**config.mk**
```make
export PLATFORM = ihp-sg13g2
export DESIGN_NAME = uart_tx_arbiter
export DESIGN_NICKNAME = d
export VERILOG_FILES = /design/src/rtl/uart_tx_arbiter.sv
export SDC_FILE = /design/constraint.sdc
export NUM_CORES = 1
export LEC_CHECK = 0
export BUFFER_PORTS_ARGS = -buffer_cell sg13g2_buf_2
export CAP_MARGIN = 10
export CORE_UTILIZATION = 55
export CTS_CLUSTER_DIAMETER = 80
export DETAILED_ROUTE_END_ITERATION = 7
export PLACE_DENSITY = 0.87
export SYNTH_ARGS = -nofsm -noshare
export SYNTH_HDL_FRONTEND = slang
export SYNTH_SLANG_ARGS = --single-unit
export TNS_END_PERCENT = 5
```
**constraint.sdc**
```tcl
create_clock -name clk -period 2.3 [get_ports clk]
set_input_delay 0.46 -clock clk [delete_from_list [all_inputs] [get_ports clk]]
set_output_delay 0.46 -clock clk [all_outputs]
set_load 0.005 [all_outputs]
```
**src/rtl/uart_tx_arbiter.sv**
```systemverilog
// rtl/uart_tx_arbiter.sv - round-robin arbiter sharing one UART transmitter between byte-stream requesters
module uart_tx_arbiter #(
    parameter int N_REQ     = 4,
    parameter int BURST_MAX = 16,
    localparam int GW       = (N_REQ > 1) ? $clog2(N_REQ) : 1
) (
    input  logic                 clk,
    input  logic                 rst_n,
    input  logic [N_REQ-1:0]     req_valid,
    input  logic [8*N_REQ-1:0]   req_data,
    input  logic [N_REQ-1:0]     req_last,
    output logic [N_REQ-1:0]     req_ready,
    output logic [7:0]           tx_data,
    output logic                 tx_empty,
    input  logic                 tx_rd_en,
    input  logic                 tx_frame_done,
    output logic [GW-1:0]        grant_id,
    output logic                 busy
);

    typedef enum logic [1:0] {
        IDLE      = 2'd0,
        LOAD      = 2'd1,
        WAIT_POP  = 2'd2,
        WAIT_DONE = 2'd3
    } state_t;

    localparam logic [GW:0] N_REQ_W   = (GW+1)'(N_REQ);
    localparam logic [GW-1:0] LAST_ID = GW'(N_REQ - 1);
    localparam logic [7:0] BURST_LAST = 8'(BURST_MAX - 1);

    state_t          state;
    logic [GW-1:0]   ptr;
    logic [7:0]      burst_cnt;
    logic            last_flag;

    logic [2*N_REQ-1:0] rotated;
    logic [GW-1:0]      pick_off;
    logic [GW:0]        pick_sum;
    logic [GW-1:0]      pick_idx;
    logic               pick_found;
    logic [GW-1:0]      next_ptr;
    logic [7:0]         sel_data;

    // Rotate the request vector so that bit 0 is the round-robin pointer position.
    assign rotated = {req_valid, req_valid} >> ptr;

    // Lowest set bit of the rotated vector is the first requester at or after the pointer.
    always_comb begin
        pick_off   = '0;
        pick_found = |req_valid;
        for (int i = N_REQ - 1; i >= 0; i--) begin
            if (rotated[i]) begin
                pick_off = GW'(i);
            end
        end
        pick_sum = {1'b0, ptr} + {1'b0, pick_off};
        pick_idx = (pick_sum >= N_REQ_W) ? GW'(pick_sum - N_REQ_W) : pick_sum[GW-1:0];
    end

    assign next_ptr = (grant_id == LAST_ID) ? '0 : grant_id + 1'b1;
    assign sel_data = req_data[{grant_id, 3'b000} +: 8];

    // Only the grantee sees ready, and only while a byte may be staged.
    always_comb begin
        req_ready = '0;
        if (state == LOAD) begin
            req_ready[grant_id] = req_valid[grant_id];
        end
    end

    // Grant/staging state machine with registered transmitter-side outputs.
    always_ff @(posedge clk) begin
        if (!rst_n) begin
            state     <= IDLE;
            ptr       <= '0;
            burst_cnt <= '0;
            last_flag <= 1'b0;
            grant_id  <= '0;
            busy      <= 1'b0;
            tx_data   <= '0;
            tx_empty  <= 1'b1;
        end else begin
            case (state)
                IDLE: begin
                    if (pick_found) begin
                        grant_id  <= pick_idx;
                        burst_cnt <= '0;
                        busy      <= 1'b1;
                        state     <= LOAD;
                    end
                end
                LOAD: begin
                    if (req_valid[grant_id]) begin
                        tx_data   <= sel_data;
                        tx_empty  <= 1'b0;
                        burst_cnt <= burst_cnt + 8'd1;
                        last_flag <= req_last[grant_id] || (burst_cnt == BURST_LAST);
                        state     <= WAIT_POP;
                    end else begin
                        // A stalled grantee gives up the line rather than blocking others.
                        ptr   <= next_ptr;
                        busy  <= 1'b0;
                        state <= IDLE;
                    end
                end
                WAIT_POP: begin
                    if (tx_rd_en) begin
                        tx_empty <= 1'b1;
                        state    <= WAIT_DONE;
                    end
                end
                WAIT_DONE: begin
                    if (tx_frame_done) begin
                        if (last_flag) begin
                            ptr   <= next_ptr;
                            busy  <= 1'b0;
                            state <= IDLE;
                        end else begin
                            state <= LOAD;
                        end
                    end
                end
                default: state <= IDLE;
            endcase
        end
    end

endmodule

```
==> results of run 1 <==
==> worst register-to-register path, stage delays in order (launching register included) <==
cell and delay, ps:
dfrbpq_1 330, mux4_1 300, buf_1 150, o21ai_1 190, nand2_1 140, a221oi_1 180
==> metrics by stage <==
stage | worst slack [ps] | area (sq um) | util (%) | instances | total power [mW]
floorplan | 820.2 | 2899 | - | 183 | 0.8227
global placement | 778.6 | 3413 | 71.58 | 242 | 0.8943
detailed placement | 737.1 | 3413 | 71.58 | 242 | 0.8983
CTS | 735.5 | 3502 | 73.44 | 250 | 1.076
global route | 632.3 | 3502 | 73.44 | 250 | 1.116
finish | 732.7 | 3502 | 73.44 | 250 | 1.070
==> flip-flops by register name, indices dropped and copies added, names as in the netlist <==
register and cells:
tx_empty 1, grant_id 2, state 2, ptr 2, last_flag 1, tx_data 8, burst_cnt 8, busy 1
==> synth_stat cells (all sizes together), types with 2 or more instances <==
master	n	area, sq um
buf	9	87.09
nor3	6	54.43
o21ai	9	81.65
and2	2	18.14
nand2b	3	27.22
nand2	25	181.4
nor2	8	58.06
dfrbpq	25	1225
a21oi	20	181.4
nand4	2	21.77
a221oi	4	58.06
nor2b	2	21.77
mux4	10	381.0
inv	10	54.43
or3	3	38.10
or2	2	18.14
nand3	7	63.50
nor4	2	21.77
xor2	6	87.09
==> where the power goes <==
part | total (mW) | internal (mW) | switching [mW]
sequential | 0.659 | 0.636 | 0.0223
clock | 0.178 | 0.0843 | 0.0935
combinational | 0.234 | 0.124 | 0.110
total | 1.07 | 0.844 | 0.226
==> kinds of logic after synthesis <==
| kind of cell | after synthesis | synth area share [%] |
|---|---|---|
| buffers and inverters | 19 | 5.193 |
| DFF | 25 | 44.94 |
| xor gates and xnor gates | 6 | 3.196 |
| and+or+nand+nor | 63 | 19.77 |
| AOI/OAI and AO/OA | 35 | 12.65 |
| muxes | 10 | 13.98 |
| other | 1 | 0.2663 |
==> worst paths after layout <==
kind / endpoint / slack (ps) / depth (start not counted)
max: req_ready[2] / 730 / 4
min: tx_data[4] / 310 / 2
max reg2reg: ptr[1] / 870 / 5
min reg2reg: tx_data[4] / 310 / 2
==> area by class of cell <==
class / count / area [sq um]
multi-input cells: 114 / 1352
flip-flops and latches: 25 / 1225
inverters: 10 / 54.43
clock buffers: 5 / 72.58
tie cells: 25 / 181.4
clock inverters: 3 / 16.33
fillers: 232 / 1266
repair buffers: 68 / 600.6
==> per-layer routing <==
layer   track usage, %  wire, um  vias up
Metal1               -         -      750
Metal2           21.38      3527      608
Metal3           9.943      2086       36
Metal4          0.1328       154        0
Metal5               0         0        -
==> results.py, run 1 <==
metrics = {
    "floorplan": {
        "core-area_sq_um": 4768,
        "die_area_sq_um": 11110,
        "n_tap_cell": 0,
        "io-pin-count": 60,
        "start_util_pct": 57.15,
        "num_rows": 18,
        "die_y_um": 105.4,
        "die_w_um": 105.4,
    },
    "clock_tree": {
        "cts.clk_slew.worst_paths_ps": 50,
        "cts_sinks": 25,
        "cts.htree.levels": 2,
        "cts_tree": "built",
        "cts_setup_buffers": 0,
        "cts-resized-gates": 0,
        "clockBufferDepth": 2,
        "root_buffer": "buf_4",
        "cts_buffers": 5,
        "worstSkewPairLatency_ps": 190,
        "cts_hold_buf": 0,
    },
    "final_layout": {
        "syn_to_final_growth_pct": 28.50,
        "final_nets": 293,
        "diodes": 0,
        "final_common_cell": "buf_2",
        "final_cell_mix": "59 x buf_2, 25 x nand2_1, 25 x dfrbpq_1, 25 x tiehi, 20 x a21oi_1",
        "drive_gt1_share_pct": 26.00,
    },
    "timing": {
        "drv_fanout": 0,
        "finalCritPeriodShare_pct": 68.14,
        "worst_slew_pin_slew_ps": 305.3,
        "fmax_ghz": 0.6380,
        "slew_headroom_pct": 87.82,
        "hold_viol": 0,
        "setup_tns_ps": 0,
        "setup_viol": 0,
        "skew_ps": 6.150,
        "fin_crit_ps": 1567,
        "rsz0062_at_grt": "no",
        "slew_viol_final": 0,
        "timing.hold.ws_ps": 305.4,
    },
    "critical_path": {
        "path_buf_inv": 1,
        "required_ps": 1840,
        "critPathMaxFanout": 8,
        "crit_arrival_ps": 1110,
        "worstSetupStartpoint": "grant_id[1]",
        "critPathMaxStageDelay_ps": 330,
        "rr_startpoint": "grant_id[1]",
        "startpoint_type": "flip-flop",
        "cpLargestDelayFamily": "flip-flops",
        "cp_slowest_cell": "dfrbpq_1",
        "crit_chain": "mux4_1 -> nand2_1 -> nor3_1 -> buf_2",
        "timing_worst_setup_path_type": "reg -> out",
        "crit_path_end_kind": "output port",
    },
    "synth": {
        "avgSynthCellArea_sq_um": 17.14,
        "yosysSeqAreaShare_pct": 44.94,
        "synth_top_flop_cell": "dfrbpq_1",
        "yosys_register_bits": 25,
        "yosys.cell_types.count": 26,
        "ys_warn_count": 1,
        "syn_inst": 159,
        "netlist_area_sq_um": 2725,
    },
    "pwr": {
        "vdd_drop_max_mv": 2.471,
        "p_leak_nw": 94.82,
        "powerDensity_nw_per_um2": 305.6,
    },
    "routing": {
        "route.detailed.drc": 0,
        "ant_nets": 0,
        "drtIter0Drc": 137,
        "viasPerCell": 5.576,
        "wl_per_cell_um": 23.07,
        "dr.pass1.iters": 4,
        "routed_wl_um": 5768,
        "via_count": 1394,
    },
    "hold_path": {
        "hold_path_class": "reg -> reg",
        "hold_path.startpoint": "tx_data[4]",
    },
    "grt": {
        "antenna_found_initial": 0,
        "grt_pass1_wl_um": 9223,
        "grt_overflow": 0,
        "grt_pass1_vias": 1382,
        "track_usage_pct": 7.490,
        "grt_max_degree": 9,
    },
    "run_status": {
        "outcome": "completed",
    },
    "place": {
        "io_buffers": 59,
        "place_congestion": 0.5435,
        "hpwlAfterDp_um": 4789,
    },
    "run": {
        "maxCapViolations": 0,
    },
}
Power figures use the tool's default switching activity.
==> inputs of run 2 (changes only) <==
--- a/config.mk
+++ b/config.mk
@@ -5,12 +5,13 @@
 export SDC_FILE = /design/constraint.sdc
 export NUM_CORES = 1
 export LEC_CHECK = 0
+export ABC_AREA = 1
 export BUFFER_PORTS_ARGS = -buffer_cell sg13g2_buf_2
 export CAP_MARGIN = 10
-export CORE_UTILIZATION = 55
+export CORE_UTILIZATION = 51
 export CTS_CLUSTER_DIAMETER = 80
 export DETAILED_ROUTE_END_ITERATION = 7
-export PLACE_DENSITY = 0.87
+export PLACE_DENSITY = 0.81
 export SYNTH_ARGS = -nofsm -noshare
 export SYNTH_HDL_FRONTEND = slang
 export SYNTH_SLANG_ARGS = --single-unit
==> constraint.sdc (replaced) <==
create_clock -name clk -period 1.55 [get_ports clk]
set_input_delay 0.31 -clock clk [delete_from_list [all_inputs] [get_ports clk]]
set_output_delay 0.31 -clock clk [all_outputs]
set_load 0.005 [all_outputs]
==> results.py, run 2 <==
metrics = {
    "final_layout": {
        "final_cell_mix": "60 x buf_2, 33 x nand2_1, 30 x nor2_1",
        "design_area_sq_um": 3574,
        "syn_to_final_growth_pct": 30.03,
        "final_nets": 347,
        "final-instance-count-excl-fill": 304,
        "fin_util_pct": 68.21,
        "final_common_cell": "buf_2",
        "reg.largest.list": "burst_cnt x8, tx_data x8",
        "drive_gt1_share_pct": 23.03,
        "fillCellCount": 295,
        "diodes": 0,
    },
    "timing": {
        "finalCritPeriodShare_pct": 91.92,
        "worst_slew_pin_slew_ps": 203.4,
        "drv_fanout": 0,
        "fmax_ghz": 0.7019,
        "slew_headroom_pct": 91.89,
        "setup_viol": 0,
        "skew_ps": 4.382,
        "setup_ws_ps": 125.2,
        "slew_viol_final": 0,
        "rsz0062_at_grt": "no",
        "setup_tns_ps": 0,
        "hold_viol": 0,
        "fin_crit_ps": 1425,
    },
    "floorplan": {
        "core-area_sq_um": 5240,
        "io-pin-count": 60,
        "die_y_um": 108.4,
        "start_util_pct": 52.46,
        "die_area_sq_um": 11750,
        "n_tap_cell": 0,
        "die_w_um": 108.4,
        "num_rows": 19,
    },
    "grt": {
        "grt_pass1_vias": 1563,
        "grt_overflow": 0,
        "grt_pass1_wl_um": 9417,
        "track_usage_pct": 7.009,
        "grt_max_degree": 9,
        "antenna_found_initial": 0,
    },
    "run_status": {
        "outcome": "completed",
    },
    "synth": {
        "synth_comb_area_leader": "simple AND/OR/NAND/NOR gates",
        "yosys.area.top_type": "dfrbpq_1",
        "synth_compound_area_share_pct": 18.19,
        "netlist_area_sq_um": 2749,
        "synth_top_flop_cell": "dfrbpq_1",
        "avgSynthCellArea_sq_um": 13.09,
        "synth.top_cell.area_share_pct": 44.57,
        "syn_inst": 210,
        "yosys_register_bits": 25,
        "yosysSeqAreaShare_pct": 44.57,
        "synth.most_common_cell": "nand2_1",
        "ys_warn_count": 1,
        "yosys-top-cells-area": "dfrbpq_1 45%, nand2_1 8.7%, a22oi_1 8.3%",
        "synth_xor_area_share_pct": 0.5282,
        "yosys.cell_types.count": 20,
        "synth.area.mux_share_pct": 0,
        "ys_top_cells_by_count": "33 x nand2_1, 31 x nor2_1, 25 x dfrbpq_1, 25 x inv_1, 24 x a21oi_1",
        "yosys.area_share.simple_pct": 29.58,
    },
    "clock_tree": {
        "root_buffer": "buf_4",
        "cts.clk_slew.worst_paths_ps": 50,
        "cts_tree": "built",
        "cts.htree.levels": 2,
        "cts_buffers": 5,
        "cts_setup_buffers": 0,
        "cts_sinks": 25,
        "clockBufferDepth": 2,
        "cts_hold_buf": 0,
        "worstSkewPairLatency_ps": 190,
    },
    "critical_path": {
        "critPathMaxFanout": 8,
        "startpoint_type": "flip-flop",
        "crit_path_end_kind": "output port",
        "path_depth": 8,
        "required_ps": 1240,
        "critical_path.most_common_cell": "buf_2",
        "crit_arrival_ps": 1110,
        "timing_worst_setup_path_type": "reg -> out",
        "cp_slowest_cell": "dfrbpq_1",
        "r2r_cells": 10,
        "critPathMaxStageDelay_ps": 230,
        "crit_chain": "inv_1 -> nor2_2 -> a22oi_1 -> nand2_1 -> nand2_2 -> buf_2 -> nor2b_1 -> buf_2",
        "cpLargestDelayFamily": "simple AND/OR/NAND/NOR gates",
        "path_buf_inv": 3,
    },
    "routing": {
        "ant_nets": 0,
        "via_count": 1602,
        "dr.pass1.iters": 4,
        "route.detailed.drc": 0,
        "drtIter0Drc": 73,
        "viasPerCell": 5.270,
        "wl_per_cell_um": 20.15,
        "routed_wl_um": 6125,
    },
    "hold_path": {
        "worstHoldPathCells": 2,
        "hold_path_class": "reg -> reg",
    },
    "place": {
        "place_inst": 296,
        "placed_area_sq_um": 3478,
        "place_congestion": 0.4960,
        "hpwlAfterDp_um": 5230,
        "io_buffers": 59,
        "place_ws_ps": 245.0,
    },
    "pwr": {
        "p_leak_nw": 117.1,
        "vdd_drop_max_mv": 6.341,
        "powerDensity_nw_per_um2": 548.2,
    },
    "run": {
        "maxCapViolations": 0,
    },
}
[run 2: cells by family (layout without fill, tap and decap cells)]
| kind of cell | Yosys count | after routing |
|---|---|---|
| buffers and inverters | 32 | 102 |
| other | 1 | 25 |
| flip-flops | 25 | 25 |
| AND/OR/NAND/NOR | 100 | 100 |
| XOR/XNOR | 1 | 1 |
| AO/OA/AOI/OAI | 51 | 51 |
[run 2: worst paths after layout]
| check | from | endpoint | slack, ps |
|---|---|---|---|
| worst max-delay path | grant_id[0] | req_ready[1] | 130 |
| worst min-delay path | last_flag | last_flag | 300 |
| worst max register to register | grant_id[0] | tx_data[5] | 310 |
| worst min register to register | last_flag | last_flag | 300 |
[run 2: metal layers]
layer / vias up / wire, um / GRT usage, % / share of wire [%]
Metal1: 889 / - / - / -
Metal2: 681 / 3755 / 20.28 / 61
Metal3: 32 / 2219 / 9.287 / 36
Metal4: 0 / 149 / 0 / 2.4
Metal5: - / 0 / 0 / 0
[run 2: metrics by stage]
step | hold slack (ps) | power [mW]
after global placement | 273.8 | 1.684
after global routing | 314.3 | 2.069
after detailed placement | 287.3 | 1.695
after floorplan | 264.5 | 1.476
final | 297.4 | 1.959
after CTS | 302.0 | 1.961
[run 2: power by group]
part	total [mW]	internal [mW]	switching, mW
combinational	0.622	0.249	0.373
sequential	1.07	1.02	0.0563
clock	0.266	0.125	0.140
[run 2: tightest hold or removal path, stage by stage, from the launching register on]
cell and delay [ps]:
dfrbpq_1 170, inv_1 40, a21oi_1 50
[run 2: area by class of cell]
type,instances,area (sq um),area share [%]
Multi-Input combinational cell,152,1332,37.26
Sequential cell,25,1227,34.31
Timing Repair Buffer,69,609.6,17.06
Tie cell,25,181.4,5.076
Inverter,25,136.1,3.807
Clock buffer,5,72.58,2.030
Clock inverter,3,16.33,0.4569
[run 2: what timing repair did]
item                                   CTS  global route
gates resized for setup                  0             3
endpoints found under the hold margin    0             0
setup endpoints to repair                0             4
==> inputs of run 3 (changes only) <==
--- a/config.mk
+++ b/config.mk
@@ -8,10 +8,10 @@
 export ABC_AREA = 1
 export BUFFER_PORTS_ARGS = -buffer_cell sg13g2_buf_2
 export CAP_MARGIN = 10
-export CORE_UTILIZATION = 51
+export CORE_UTILIZATION = 50
 export CTS_CLUSTER_DIAMETER = 80
 export DETAILED_ROUTE_END_ITERATION = 7
-export PLACE_DENSITY = 0.81
+export PLACE_DENSITY = 0.8
 export SYNTH_ARGS = -nofsm -noshare
 export SYNTH_HDL_FRONTEND = slang
 export SYNTH_SLANG_ARGS = --single-unit
==> results.py, run 3 (same netlist as run 2, synthesis figures left out) <==
metrics = {
    "run_status": {
        "outcome": "completed",
    },
    "final_layout": {
        "design_area_sq_um": 3573,
        "diodes": 0,
        "final_cell_mix": "60 x buf_2, 33 x nand2_1, 30 x nor2_1",
        "final_nets": 347,
        "syn_to_final_growth_pct": 29.97,
        "fillCellCount": 293,
        "reg.largest.list": "burst_cnt x8, tx_data x8",
        "final_common_cell": "buf_2",
        "drive_gt1_share_pct": 22.70,
    },
    "clock_tree": {
        "cts.clk_slew.worst_paths_ps": 50,
        "cts-resized-gates": 0,
        "cts_tree": "built",
        "cts_sinks": 25,
        "cts_setup_buffers": 0,
        "clockBufferDepth": 2,
        "root_buffer": "buf_4",
        "cts.htree.levels": 2,
        "worstSkewPairLatency_ps": 200,
        "cts_buffers": 5,
        "cts_hold_buf": 0,
    },
    "timing": {
        "setup_viol": 0,
        "hold_viol": 0,
        "rsz0062_at_grt": "no",
        "worst_slew_pin_slew_ps": 209.1,
        "fmax_ghz": 0.6991,
        "fin_crit_ps": 1430,
        "finalCritPeriodShare_pct": 92.28,
        "skew_ps": 5.629,
        "slew_viol_final": 0,
        "slew_headroom_pct": 91.66,
        "drv_fanout": 0,
        "setup_tns_ps": 0,
    },
    "place": {
        "place_congestion": 0.4873,
        "hpwlAfterDp_um": 5155,
        "io_buffers": 59,
        "placed_area_sq_um": 3478,
    },
    "floorplan": {
        "die_w_um": 109.1,
        "start_util_pct": 52.12,
        "die_y_um": 109.1,
        "core-area_sq_um": 5274,
        "io-pin-count": 60,
        "n_tap_cell": 0,
        "num_rows": 19,
        "die_area_sq_um": 11910,
    },
    "critical_path": {
        "path_buf_inv": 4,
        "worstReg2RegEnd": "burst_cnt[5]",
        "cp_slowest_cell": "dfrbpq_1",
        "cpLargestDelayFamily": "buffers and inverters",
        "critical_path.most_common_cell": "buf_2",
        "startpoint_type": "flip-flop",
        "timing_worst_setup_path_type": "reg -> out",
        "critPathMaxFanout": 7,
        "crit_arrival_ps": 1120,
        "crit_chain": "inv_1 -> nor2_1 -> buf_1 -> buf_2 -> nor2b_1 -> buf_2",
        "required_ps": 1240,
        "critPathMaxStageDelay_ps": 250,
        "regToRegSetupSlack_ps": 250,
        "crit_path_end_kind": "output port",
        "rr_startpoint": "grant_id[0]",
        "r2r_cells": 11,
    },
    "grt": {
        "antenna_found_initial": 0,
        "grt_overflow": 0,
        "grt_pass1_wl_um": 9511,
        "track_usage_pct": 7.027,
        "grt_pass1_vias": 1531,
        "grt_max_degree": 9,
    },
    "routing": {
        "route.detailed.drc": 0,
        "wl_per_cell_um": 19.95,
        "via_count": 1639,
        "ant_nets": 0,
        "viasPerCell": 5.391,
        "drtIter0Drc": 77,
        "routed_wl_um": 6066,
        "dr.pass1.iters": 4,
    },
    "hold_path": {
        "worstHoldPathCells": 2,
        "hold-path-endpoint": "burst_cnt[1]",
        "hold_path.startpoint": "burst_cnt[1]",
        "hold_path_class": "reg -> reg",
    },
    "pwr": {
        "powerDensity_nw_per_um2": 549.8,
        "p_leak_nw": 119.9,
        "vdd_drop_max_mv": 3.802,
    },
    "run": {
        "maxCapViolations": 0,
    },
}
-- run 3: power by group --
group | internal, mW | switching (mW)
clock | 0.125 | 0.142
sequential | 1.01 | 0.0564
combinational | 0.250 | 0.376
-- run 3: how the worst max path moves through the flow --
stage | slack (ps) | end | startpoint | cells past startpoint
6_report | 120 | req_ready[1] | grant_id[0] | 6
5_1_grt | 50 | req_ready[1] | grant_id[0] | 6
3_5_place_dp | 220 | burst_cnt[5] | grant_id[1] | 11
4_1_cts | 100 | req_ready[1] | grant_id[0] | 6
2_1_floorplan | 490 | req_ready[0] | grant_id[0] | 7
3_3_place_gp | 270 | burst_cnt[7] | grant_id[1] | 11
-- run 3: through the flow --
step           hold WS [ps]  setup slack [ps]  power [mW]  util [%]  std cells
2_1_floorplan         264.5             493.1       1.476         -        234
3_3_place_gp          282.9             269.9       1.687     65.94        296
3_5_place_dp          285.2             216.9       1.696     65.94        296
4_1_cts               301.7             97.25       1.963     67.63        304
5_1_grt               304.3             50.04       2.085     67.73        304
6_report              297.6             119.6       1.964     67.73        304
-- run 3: worst register-to-register path: stages (launching register included) --
cell and delay [ps]:
dfrbpq_1 250, inv_1 90, nor2_1 100, a22oi_1 70, nand2_1 60, nand2_2 90, buf_1 140, nand2_2 70
inv_1 70, nor2_1 90, nor2_1 50, nor3_1 80
-- run 3: cell type report --
type,count,area [sq um],area share [%]
tie,25,181.4,5.079
clock buffer,5,72.58,2.031
multi-input combinational,152,1332,37.28
clock inverter,3,16.33,0.4571
sequential,25,1225,34.28
timing repair buffer,69,609.6,17.06
inverter,25,136.1,3.809
-- run 3: routing by layer --
layer / track usage [%] / wire (um) / up-vias
Metal1: - / - / 892
Metal2: 20.58 / 3698 / 696
Metal3: 9.121 / 2166 / 49
Metal4: 0 / 195 / 2
Metal5: 0 / 6 / -
